File: src/rtl/aha_reset_req_sequencer.sv
// ============================================================================
// Module  : aha_reset_req_sequencer
// Brief   : Sequential 4-phase REQ/ACK reset requester with per-phase timeout.
//           Optional ACK 2-flop synchronizer: AHA_RST_SEQ_ACK_SYNC_EN.
// Revision: 1.0 - initial release
// ============================================================================
`default_nettype none

module aha_reset_req_sequencer #(
    parameter int NUM_CH         = 8,
    parameter int TIMEOUT_CYCLES = 255
) (
    input  logic              CLK,
    input  logic              RESET,
    input  logic              CMD_VALID,
    input  logic [NUM_CH-1:0] CMD_MASK,
    output logic              CMD_READY,
    output logic [NUM_CH-1:0] REQ,
    input  logic [NUM_CH-1:0] ACK,
    output logic              BUSY,
    output logic              DONE,
    output logic [NUM_CH-1:0] ERR_MASK
);

    localparam int IW = (NUM_CH > 1) ? $clog2(NUM_CH) : 1;
    localparam int CW = $clog2(TIMEOUT_CYCLES + 1);
    localparam logic [CW-1:0] c_cnt_last = CW'(TIMEOUT_CYCLES - 1);

    typedef enum logic [2:0] {
        ST_IDLE     = 3'd0,
        ST_SCAN     = 3'd1,
        ST_WAIT_ACK = 3'd2,
        ST_WAIT_REL = 3'd3,
        ST_FIN      = 3'd4
    } state_t;

    state_t            r_state;
    logic [NUM_CH-1:0] r_pending;
    logic [NUM_CH-1:0] r_req;
    logic [NUM_CH-1:0] r_err_mask;
    logic [IW-1:0]     r_idx;
    logic [CW-1:0]     r_cnt;
    logic              r_done;

    logic [NUM_CH-1:0] w_ack_s;
    logic [IW-1:0]     w_lo_idx;
    logic [NUM_CH-1:0] w_lo_onehot;
    logic              w_ack_cur;
    logic              w_cnt_expired;

`ifdef AHA_RST_SEQ_ACK_SYNC_EN
    logic [NUM_CH-1:0] r_ack_meta;
    logic [NUM_CH-1:0] r_ack_sync;

    always_ff @(posedge CLK) begin
        if (RESET) begin
            r_ack_meta <= '0;
            r_ack_sync <= '0;
        end else begin
            r_ack_meta <= ACK;
            r_ack_sync <= r_ack_meta;
        end
    end

    assign w_ack_s = r_ack_sync;
`else
    assign w_ack_s = ACK;
`endif

    // Lowest pending channel wins: scan from the top so the lowest index is written last.
    always_comb begin
        w_lo_idx = '0;
        for (int i = NUM_CH - 1; i >= 0; i--) begin
            if (r_pending[i]) begin
                w_lo_idx = IW'(i);
            end
        end
    end

    assign w_lo_onehot   = NUM_CH'(1) << w_lo_idx;
    assign w_ack_cur     = w_ack_s[r_idx];
    assign w_cnt_expired = (r_cnt == c_cnt_last);

    always_ff @(posedge CLK) begin
        if (RESET) begin
            r_state    <= ST_IDLE;
            r_pending  <= '0;
            r_req      <= '0;
            r_err_mask <= '0;
            r_idx      <= '0;
            r_cnt      <= '0;
            r_done     <= 1'b0;
        end else begin
            r_done <= 1'b0;
            case (r_state)
                ST_IDLE: begin
                    if (CMD_VALID) begin
                        r_pending  <= CMD_MASK;
                        r_err_mask <= '0;
                        if (CMD_MASK == '0) begin
                            r_state <= ST_FIN;
                            r_done  <= 1'b1;
                        end else begin
                            r_state <= ST_SCAN;
                        end
                    end
                end
                ST_SCAN: begin
                    r_idx     <= w_lo_idx;
                    r_pending <= r_pending & ~w_lo_onehot;
                    r_req     <= w_lo_onehot;
                    r_cnt     <= '0;
                    r_state   <= ST_WAIT_ACK;
                end
                ST_WAIT_ACK: begin
                    if (w_ack_cur || w_cnt_expired) begin
                        if (!w_ack_cur) begin
                            r_err_mask[r_idx] <= 1'b1;
                        end
                        r_req   <= '0;
                        r_cnt   <= '0;
                        r_state <= ST_WAIT_REL;
                    end else begin
                        r_cnt <= r_cnt + CW'(1);
                    end
                end
                ST_WAIT_REL: begin
                    // A release seen on the last allowed cycle still counts as clean.
                    if (!w_ack_cur || w_cnt_expired) begin
                        if (w_ack_cur) begin
                            r_err_mask[r_idx] <= 1'b1;
                        end
                        if (r_pending != '0) begin
                            r_state <= ST_SCAN;
                        end else begin
                            r_state <= ST_FIN;
                            r_done  <= 1'b1;
                        end
                    end else begin
                        r_cnt <= r_cnt + CW'(1);
                    end
                end
                ST_FIN: begin
                    r_state <= ST_IDLE;
                end
                default: begin
                    r_state <= ST_IDLE;
                end
            endcase
        end
    end

    assign CMD_READY = (r_state == ST_IDLE);
    assign BUSY      = (r_state != ST_IDLE);
    assign REQ       = r_req;
    assign DONE      = r_done;
    assign ERR_MASK  = r_err_mask;

endmodule

`default_nettype wire

File: config.mk
export PLATFORM = asap7
export DESIGN_NAME = aha_reset_req_sequencer
export DESIGN_NICKNAME = d
export VERILOG_FILES = /design/src/rtl/aha_reset_req_sequencer.sv
export SDC_FILE = /design/constraint.sdc
export NUM_CORES = 1
export LEC_CHECK = 0
export BUFFER_PORTS_ARGS = -buffer_cell BUFx2_ASAP7_75t_R
export CAP_MARGIN = 10
export CORE_MARGIN = 3
export CORE_UTILIZATION = 40
export CORNER = TC
export DETAILED_ROUTE_END_ITERATION = 16
export PLACE_DENSITY = 0.65
export SLEW_MARGIN = 20
export SYNTH_ARGS = -nofsm -noshare
export SYNTH_HDL_FRONTEND = slang
export SYNTH_SLANG_ARGS = --single-unit
File: constraint.sdc
# times in ps, capacitances in fF
create_clock -name CLK -period 980 [get_ports CLK]
set_clock_uncertainty 20 [all_clocks]
set_input_delay 98 -clock CLK [delete_from_list [all_inputs] [get_ports CLK]]
set_output_delay 98 -clock CLK [all_outputs]
set_load 10 [all_outputs]
==> run_results.csv, run 1 <==
group,metric,value,unit
layout,final_cell_mix,"BUFx2 (42), DFFHQNx1 (39), INVx1 (33)",
floorplan,coreArea,73.67,µm²
timing,fmax,2616,MHz
global_route,grt_max_degree,16,
global_route,busiest_layer,"M3",
floorplan,die-height,14.86,µm
synth,ys_top_cells_by_area,"DFFHQNx1 (36%), AOI21x1 (5.6%), AND3x1 (5.3%)",
synth,synth.avg_cell_area,0.1223,µm²
synth,yosysSeqAreaShare,0.3619,
global_route,grt_usage,0.03523,
timing,fin_crit,382.3,ps
timing,finalCritPeriodShare,0.3901,
synth,syn_inst,257,
power,power.density,5458,nW/µm²
setup_path,crit_arrival,264,ps
floorplan,die_area,220.9,µm²
synth,synth_flop_cell,"DFFHQNx1",
global_route,globalRoutem4Util,0.01642,
synth,synth_cell_types,33,
layout,synthToLayoutAreaGrowth,13.87,%
synth,synth_area,31.42,µm²
detailed_routing,routed_wl,646,µm
synth,async_reset_ff_frac,0,
timing,slew_headroom,0.6610,
layout,final_nets,309,
floorplan,start_util,0.4265,
clock_network,clk_pin_slew,37,ps
setup_path,cp-end-kind,"primary output",
clock_network,cts_buffer_depth,2,
setup_path,cp-start-kind,"flop",
flow_run,cap_viol_max_count,0,
layout,diodes,0,
placement,dp_hpwl,536.1,µm
layout,drive_above_1_share,0.2955,
global_route,grt-ovfl-total,0,
floorplan,die_x,14.86,µm
synth,synth_top_area_frac,0.3619,
detailed_routing,first_iter_violations,85,
detailed_routing,wl_per_cell,1.830,µm
placement,place_congestion,0.5193,
timing,worstMarginPinSlew,108.5,ps
clock_network,cts_inserted_buffers,5,
global_route,grt_pass1_wl,1.019,mm
clock_network,clock_sinks,39,
placement,io_buffers,37,
detailed_routing,ant_nets,0,
clock_network,ctsRootBufferMaster,"BUFx2",
synth,synth-seq-cells,39,
clock_network,clk_latency,55,ps
clock_network,cts_tree,"done",
global_route,grtUsagem2,0.06748,
detailed_routing,drcViolationCount,0,
detailed_routing,vias_per_cell,6.473,
setup_path,critPathKind,"reg2out",
detailed_routing,firstDrtPassIters,3,
global_route,grt_pass1_vias,2195,
layout,final_common_cell,"BUFx2",
clock_network,cts_setup_buffers,0,
detailed_routing,num_vias,2285,
clock_network,cts_max_level,2,
timing,setup_violations,0,
clock_network,postCtsResizedCells,0,
setup_path,cp_data_required_time,862,ps
synth,syn_nets,276,
floorplan,num_rows,31,
synth,synth-warning-count,1,
timing,hold_ws,31.79,ps
timing,totalNegativeSetupSlack,0,ps
timing,drv_slew,0,
clock_network,ctsHoldBuffers,0,
min_path,hold_path_class,"reg2reg",
timing,hold_viol,0,
synth,synth_top_area_cell,"DFFHQNx1",
power,p_leak,0.03043,µW
status,status,"completed",
global_route,grt_util_m3,0.06902,
power,peakVddDrop,0.001059,V
setup_path,crit_fanout,9,
floorplan,num_io_pins,38,
timing,rsz0062_at_grt,"no",
==> cell families (layout without fill, tap and decap cells) <==
family,count (synthesis),after routing,synth area share
XOR/XNOR,2,2,0.01021
flip-flops,39,39,0.3619
buffers and inverters,45,79,0.07657
AND/OR/NAND/NOR,103,103,0.3016
AO/OA/AOI/OAI,68,68,0.2497
==> power by group <==
part	internal, µW	total [µW]	switching [µW]
logic	36.8	98.1	61.2
clock network	11.7	27.5	15.8
registers	59.9	69.7	9.74
total	108	195	86.8
==> cells in the mapped netlist, drive strengths merged, types with 3 or more instances <==
master / count
AND2: 18
AND3: 19
AND4: 4
AO21: 19
AO32: 4
AOI21: 15
BUF: 11
DFFHQN: 39
INV: 34
NAND2: 19
NOR2: 13
OA21: 4
OA211: 6
OAI21: 9
OR2: 5
OR3: 13
OR4: 9
OR5: 3
==> critical path, stage by stage, from the launching register on <==
cell      delay, ps
DFFHQNx1         84
AND2x2           43
NAND2x1          23
INVx2            18
BUFx2            39
==> state kept, by name, indices dropped and copies added, names as in the netlist <==
| register | flops |
|---|---|
| ERR_MASK | 8 |
| REQ | 8 |
| r_cnt | 8 |
| r_pending | 8 |
| r_idx | 3 |
| r_state | 3 |
| DONE | 1 |
==> through the flow <==
stage / std cells / util / power (µW) / setup WS [ps] / area, µm²
floorplan: 257 / - / 158.6 / 606.1 / 31.42
global placement: 345 / 0.4754 / 170.0 / 620.7 / 35.02
detailed placement: 345 / 0.4754 / 170.4 / 619.4 / 35.02
CTS: 353 / 0.4857 / 196.6 / 596.3 / 35.78
global route: 353 / 0.4857 / 202.4 / 583.2 / 35.78
finish: 353 / 0.4857 / 195.3 / 597.7 / 35.78
==> path summary, 6_finish.rpt <==
| check | slack (ps) | start | endpoint | cells past startpoint |
|---|---|---|---|---|
| hold / removal | 32 | ERR_MASK[3]$_SDFFE_PP0P_ | ERR_MASK[3]$_SDFFE_PP0P_ | 1 |
| setup / recovery | 598 | r_state[2]$_SDFFE_PP0P_ | CMD_READY | 4 |
| setup reg to reg | 619 | r_cnt[3]$_SDFFE_PP0P_ | ERR_MASK[0]$_SDFFE_PP0P_ | 7 |
| hold reg to reg | 32 | ERR_MASK[3]$_SDFFE_PP0P_ | ERR_MASK[3]$_SDFFE_PP0P_ | 1 |
==> final cells by class <==
type / count / area, µm²
Timing Repair Buffer: 37 / 2.697
Sequential cell: 39 / 11.37
Inverter: 34 / 1.502
Multi-Input combinational cell: 173 / 17.64
Clock buffer: 7 / 0.6853
Fill cell: 396 / 37.89
Tap cell: 62 / 1.808
Clock inverter: 1 / 0.07290
==> metal layers <==
layer  share of wire  wire length, µm  vias up
M1                 -                -      953
M2              0.37              238     1192
M3              0.46              298      107
M4              0.10               66       33
M5             0.065               42        0
M6                 0                0        0
M7                 0                0        -
(Power assumes the default switching activity.)
==> run 2: changes to the inputs <==
--- a/config.mk
+++ b/config.mk
@@ -11,7 +11,7 @@
 export CORE_UTILIZATION = 40
 export CORNER = TC
 export DETAILED_ROUTE_END_ITERATION = 16
-export PLACE_DENSITY = 0.65
+export PLACE_DENSITY = 0.67
 export SLEW_MARGIN = 20
 export SYNTH_ARGS = -nofsm -noshare
 export SYNTH_HDL_FRONTEND = slang
==> constraint.sdc (replaced) <==
# times in ps, capacitances in fF
create_clock -name CLK -period 330 [get_ports CLK]
set_clock_uncertainty 20 [all_clocks]
set_input_delay 33 -clock CLK [delete_from_list [all_inputs] [get_ports CLK]]
set_output_delay 33 -clock CLK [all_outputs]
set_load 10 [all_outputs]
==> run 2 against run 1 <==
Effect of this change:
- critical path depth is 3 higher
- combinational power grew to 3.4 times the previous value
- final cell count is 12% higher
- critical endpoint is now REQ[1]$_SDFFE_PP0P_
- via count is 8.8% higher
- sequential share of layout area is 2.9 points lower
- die area stayed put
- register-to-register slack worse by 610 ps
- global-route usage is 0.30 points higher
==> run_results.csv, run 2 (synthesis results as in run 1) <==
group,metric,value,unit
setup_path,max_stage_delay,59,ps
floorplan,start_util,0.4265,
setup_path,cp_data_required_time,353,ps
setup_path,crit_fanout,7,
layout,diodes,0,
floorplan,die_x,14.86,µm
timing,slew_headroom,0.6772,
layout,final_common_cell,"BUFx2",
power,peakVddDrop,0.003890,V
layout,drive_above_1_share,0.3946,
timing,fin_crit,322.8,ps
setup_path,crit_slowest_cell,"DFFHQNx1",
clock_network,cts_inserted_buffers,5,
timing,setup_violations,0,
placement,io_buffers,37,
timing,hold_viol,0,
setup_path,cp-start-kind,"flop",
global_route,grt_max_degree,16,
clock_network,cts_max_level,2,
setup_path,worstPathCellList,"OR5x1 > OR4x1 > NAND2x1 > OR3x2 > AND2x4 > AND3x1 > AO21x1",
layout,fill_cells,411,
layout,final_nets,350,
global_route,grt_pass1_vias,2334,
flow_run,cap_viol_max_count,0,
clock_network,clk_latency,54,ps
floorplan,num_io_pins,38,
timing,drv_slew,0,
placement,dp_hpwl,549.3,µm
detailed_routing,drcViolationCount,0,
layout,post-route-util,0.5345,
timing,fmax,3098,MHz
power,p_leak,0.03613,µW
detailed_routing,ant_nets,0,
clock_network,clk_pin_slew,36,ps
floorplan,die_area,220.9,µm²
global_route,grt_pass1_wl,1.120,mm
min_path,hold_path_class,"in2reg",
placement,place_area,36.48,µm²
status,status,"completed",
setup_path,crit_family,"simple AND/OR/NAND/NOR gates",
layout,final_cell_area,39.38,µm²
clock_network,cts_buffer_depth,2,
detailed_routing,first_iter_violations,74,
clock_network,cts_tree,"done",
clock_network,ctsRootBufferMaster,"BUFx2",
detailed_routing,num_vias,2486,
setup_path,cp-end-kind,"flop",
clock_network,clock_sinks,39,
detailed_routing,firstDrtPassIters,2,
floorplan,num_rows,31,
floorplan,die-height,14.86,µm
layout,synthToLayoutAreaGrowth,25.34,%
placement,place_congestion,0.5341,
power,power.density,15600,nW/µm²
min_path,hold_start,"CMD_MASK[1]",
global_route,grt_usage,0.03822,
setup_path,rr_startpoint,"r_cnt[5]$_SDFFE_PP0P_",
detailed_routing,wl_per_cell,1.764,µm
setup_path,cp.buffers_inverters,0,
layout,final_cell_mix,"BUFx2 (62), DFFHQNx1 (38), INVx1 (33)",
detailed_routing,vias_per_cell,6.310,
timing,hold_ws,5.851,ps
power,p_total,614.4,µW
floorplan,coreArea,73.67,µm²
global_route,grt-ovfl-total,0,
setup_path,crit_arrival,346,ps
timing,rsz0062_at_grt,"yes",
timing,finalCritPeriodShare,0.9782,
setup_path,critPathKind,"reg2reg",
detailed_routing,routed_wl,695,µm
timing,worstMarginPinSlew,103.3,ps
setup_path,cp-startpoint,"r_cnt[5]$_SDFFE_PP0P_",
run 2: cell types whose count changed in the layout (fill, tap and decap cells not counted), moves of 2 or more:
cell,before,now
BUFx2,42,62
AO22x1,2,0
BUFx3,0,20
AO22x2,0,2
run 2: final cells by class:
class	instances	area, µm²	area share
Clock buffer	8	0.7144	0.01814
Tap cell	62	1.808	0.04591
Sequential cell	39	11.39	0.2892
Timing Repair Buffer	76	5.905	0.1499
Inverter	34	1.531	0.03887
Multi-Input combinational cell	175	18.04	0.4580
run 2: power breakdown:
group / internal [µW] / switching (µW)
registers: 178 / 21.6
logic: 134 / 201
clock network: 34.0 / 45.3
total: 346 / 268
run 2: routing by layer:
layer / vias up / part of all wire / global-route usage / routed length [µm]
M3: 123 / 0.48 / 0.07472 / 335
M5: 0 / 0.062 / 0.01827 / 43
M1: 1037 / - / - / -
M6: 0 / 0 / 0 / 0
M7: - / 0 / 0 / 0
M4: 29 / 0.11 / 0.01782 / 74
M2: 1297 / 0.35 / 0.07531 / 242
run 2: per-stage QoR:
step	std cells	worst slack (ps)	setup TNS (ps)
after floorplan	257	1.012	0
after global placement	360	-1.801	-5.151
after detailed placement	360	-2.529	-17.85
after CTS	388	3.111	0
after global routing	394	-2.014	-11.03
final	394	7.188	0
run 2: what timing repair did:
| item | CTS | global route |
|---|---|---|
| gates cloned | 0 | 2 |
| pin swaps | 1 | 19 |
| hold buffers | 17 | 1 |
| resized for setup | 1 | 5 |
| endpoints found under the hold margin | 11 | 1 |
| setup buffers | 3 | 3 |
| endpoints found under the setup margin | 13 | 15 |
run 2: worst paths after layout:
kind                               endpoint  slack, ps  cells after the start
hold reg to reg    ERR_MASK[1]$_SDFFE_PP0P_         33                      1
setup reg to reg        REQ[1]$_SDFFE_PP0P_          7                      7
hold / removal    r_pending[1]$_SDFFE_PP0P_          6                      4
setup / recovery        REQ[1]$_SDFFE_PP0P_          7                      7
run 2: tightest hold or removal path, cell delays in order:
cell	delay (ps)
BUFx2	15
BUFx2	19
AND3x1	15
AO21x1	17
==> run 3: changes to the inputs <==
--- a/config.mk
+++ b/config.mk
@@ -5,6 +5,7 @@
 export SDC_FILE = /design/constraint.sdc
 export NUM_CORES = 1
 export LEC_CHECK = 0
+export ABC_AREA = 1
 export BUFFER_PORTS_ARGS = -buffer_cell BUFx2_ASAP7_75t_R
 export CAP_MARGIN = 10
 export CORE_MARGIN = 3
==> run 3 against run 2 <==
Effect of this change:
- core utilization fell by 4.5 points
- critical path type unchanged
- maximum frequency grew 1.4%
- sequential share of layout area is 2.0 points lower
- largest power group unchanged
==> run_results.csv, run 3 <==
group,metric,value,unit
detailed_routing,first_iter_violations,52,
synth,synth_cell_types,29,
layout,drive_above_1_share,0.3073,
global_route,grt_usage,0.03535,
setup_path,crit_arrival,340,ps
clock_network,cts_inserted_buffers,5,
layout,final_common_cell,"BUFx2",
layout,diodes,0,
floorplan,num_rows,34,
setup_path,crit_fanout,11,
detailed_routing,routed_wl,694,µm
synth,synth-warning-count,1,
placement,place_congestion,0.5496,
min_path,hold_path_class,"in2reg",
floorplan,start_util,0.4141,
synth,ys_top_cells_by_area,"DFFHQNx1 (32%), AOI21x1 (10%), NAND2x1 (9.3%)",
clock_network,cts_max_level,2,
status,status,"completed",
synth,synth-seq-cells,39,
detailed_routing,wl_m2,293,µm
clock_network,cts_tree,"done",
synth,synth_area,35.72,µm²
floorplan,num_io_pins,38,
timing,setup_violations,0,
synth,synth_top_area_frac,0.3184,
flow_run,cap_viol_max_count,0,
detailed_routing,drcViolationCount,0,
timing,hold_ws,7.675,ps
clock_network,cts_buffer_depth,2,
global_route,grt_pass1_vias,2407,
setup_path,critPathKind,"reg2reg",
floorplan,die_x,15.45,µm
detailed_routing,firstDrtPassIters,4,
detailed_routing,wl_per_cell,1.629,µm
synth,synth.most_common_cell,"INVx1",
synth,synth.avg_cell_area,0.1203,µm²
power,power.density,15670,nW/µm²
setup_path,cp-startpoint,"r_idx[0]$_SDFFE_PP0P_",
setup_path,reg2reg_slack,12,ps
timing,fin_crit,318.2,ps
setup_path,cp_data_required_time,352,ps
global_route,grt_max_degree,17,
timing,finalCritPeriodShare,0.9644,
clock_network,clk_pin_slew,37,ps
detailed_routing,wl_m3,320,µm
timing,drv_slew,0,
min_path,hold_start,"CMD_VALID",
global_route,grt_pass1_wl,1.122,mm
synth,yosysSeqAreaShare,0.3184,
synth,synth_top_area_cell,"DFFHQNx1",
placement,placedCellCount,402,
layout,final_nets,376,
detailed_routing,num_vias,2489,
timing,slew_headroom,0.6874,
layout,instances_no_fill,426,
timing,fmax,3142,MHz
setup_path,rr_startpoint,"r_idx[0]$_SDFFE_PP0P_",
global_route,grt-ovfl-total,0,
synth,synth_commonest_cells,"INVx1 (48), DFFHQNx1 (39), NAND2x1 (38)",
detailed_routing,vias_per_cell,5.843,
floorplan,die_area,238.7,µm²
synth,synth_flop_cell,"DFFHQNx1",
detailed_routing,routed-wl-m4,29,µm
power,p_leak,0.03595,µW
synth,async_reset_ff_frac,0,
setup_path,cp-end-kind,"flop",
synth,syn_nets,316,
setup_path,worstPathCellList,"BUFx6f > BUFx6f > NOR2x2 > OAI21x1 > AOI21x1 > OAI21x1 > AOI21x1 > BUFx4f > INVx4 > NAND2x1 > AND3x2",
power,peakVddDrop,0.004399,V
floorplan,die-height,15.45,µm
floorplan,coreArea,86.26,µm²
setup_path,path_depth,11,
placement,dp_hpwl,569.5,µm
timing,totalNegativeSetupSlack,0,ps
setup_path,cp-start-kind,"flop",
setup_path,cp.buffers_inverters,4,
min_path,min_path_cells,4,
synth,syn_inst,297,
setup_path,r2r_cells,11,
timing,worstMarginPinSlew,100.0,ps
setup_path,crit_family,"buffers and inverters",
setup_path,max_stage_delay,59,ps
placement,io_buffers,37,
timing,hold_viol,0,
layout,final_cell_mix,"BUFx2 (52), INVx1 (47), DFFHQNx1 (39)",
layout,synthToLayoutAreaGrowth,18.20,%
clock_network,clock_sinks,39,
timing,rsz0062_at_grt,"no",
clock_network,ctsRootBufferMaster,"BUFx2",
setup_path,crit_slowest_cell,"DFFHQNx1",
detailed_routing,ant_nets,0,
clock_network,clk_latency,54,ps
## run 3: cell types whose count changed after synthesis, sizes merged, moves of 10 or more
cell   previous run  this run
INV              34        51
OAI21             9        22
OR3              13         3
NAND3             0        12
AOI21            15        32
NAND2            19        39
## run 3: worst paths after layout
| kind | end |
|---|---|
| worst max register to register | r_cnt[0]$_SDFFE_PP0P_ |
| worst min-delay path | r_state[0]$_SDFFE_PP0P_ |
| worst max-delay path | r_cnt[0]$_SDFFE_PP0P_ |
| worst min register to register | r_cnt[5]$_SDFFE_PP0P_ |
## run 3: stage by stage
step	utilization	setup slack, ps	area, µm²	power, µW
2_1_floorplan	-	8.377	35.74	531.4
3_3_place_gp	0.4645	7.681	40.07	574.0
3_5_place_dp	0.4645	3.993	40.07	575.2
4_1_cts	0.4838	2.586	41.73	658.6
5_1_grt	0.4895	1.003	42.22	689.4
6_report	0.4895	11.76	42.22	661.8
## run 3: what timing repair did
| item | 4_1_cts | 5_1_grt |
|---|---|---|
| endpoints found under the hold margin | 19 | 0 |
| cloned | 0 | 0 |
| gates resized for setup | 0 | 1 |
| pin swaps | 0 | 0 |
| hold buffers | 10 | 0 |
| setup buffers | 2 | 4 |
| setup endpoints to repair | 1 | 13 |
## run 3: metal layers
metal  part of all wire  track usage  vias to the layer above
M1                    -            -                     1083
M2                 0.42      0.07805                     1283
M3                 0.46      0.06451                       84
M4                0.042      0.01115                       37
M5                0.072      0.01872                        2
M6                    0            0                        0
M7                    0            0                        -
## run 3: cell families (layout without fill, tap and decap cells)
kind of cell / after synthesis / count (layout) / synth area share
and+or+nand+nor: 114 / 114 / 0.3159
AOI/OAI and AO/OA: 83 / 83 / 0.2620
buffers and inverters: 60 / 121 / 0.09918
DFF: 39 / 39 / 0.3184
xor gates and xnor gates: 1 / 1 / 0.004490
## run 3: cell type report
| type | count | area [µm²] |
|---|---|---|
| inverters | 51 | 2.362 |
| well taps | 68 | 1.983 |
| flip-flops and latches | 39 | 11.37 |
| fillers | 472 | 44.03 |
| multi-input cells | 198 | 20.81 |
| repair buffers | 62 | 4.943 |
| clock inverters | 1 | 0.07290 |
| clock buffers | 7 | 0.6853 |
## run 3: worst register-to-register path: cells and delay by family (launching register included)
family	cells	stage delay, ps
buffers and inverters	4	102
AND/OR/NAND/NOR	3	54
flip-flops	1	59
AO/OA/AOI/OAI	4	73
## run 3: report_power, final
part / internal, µW / leakage (µW) / switching [µW] / total, µW
logic: 131 / 0.0265 / 252 / 383
registers: 178 / 0.00864 / 17.8 / 196
clock network: 34.9 / 0.000861 / 48.0 / 82.9
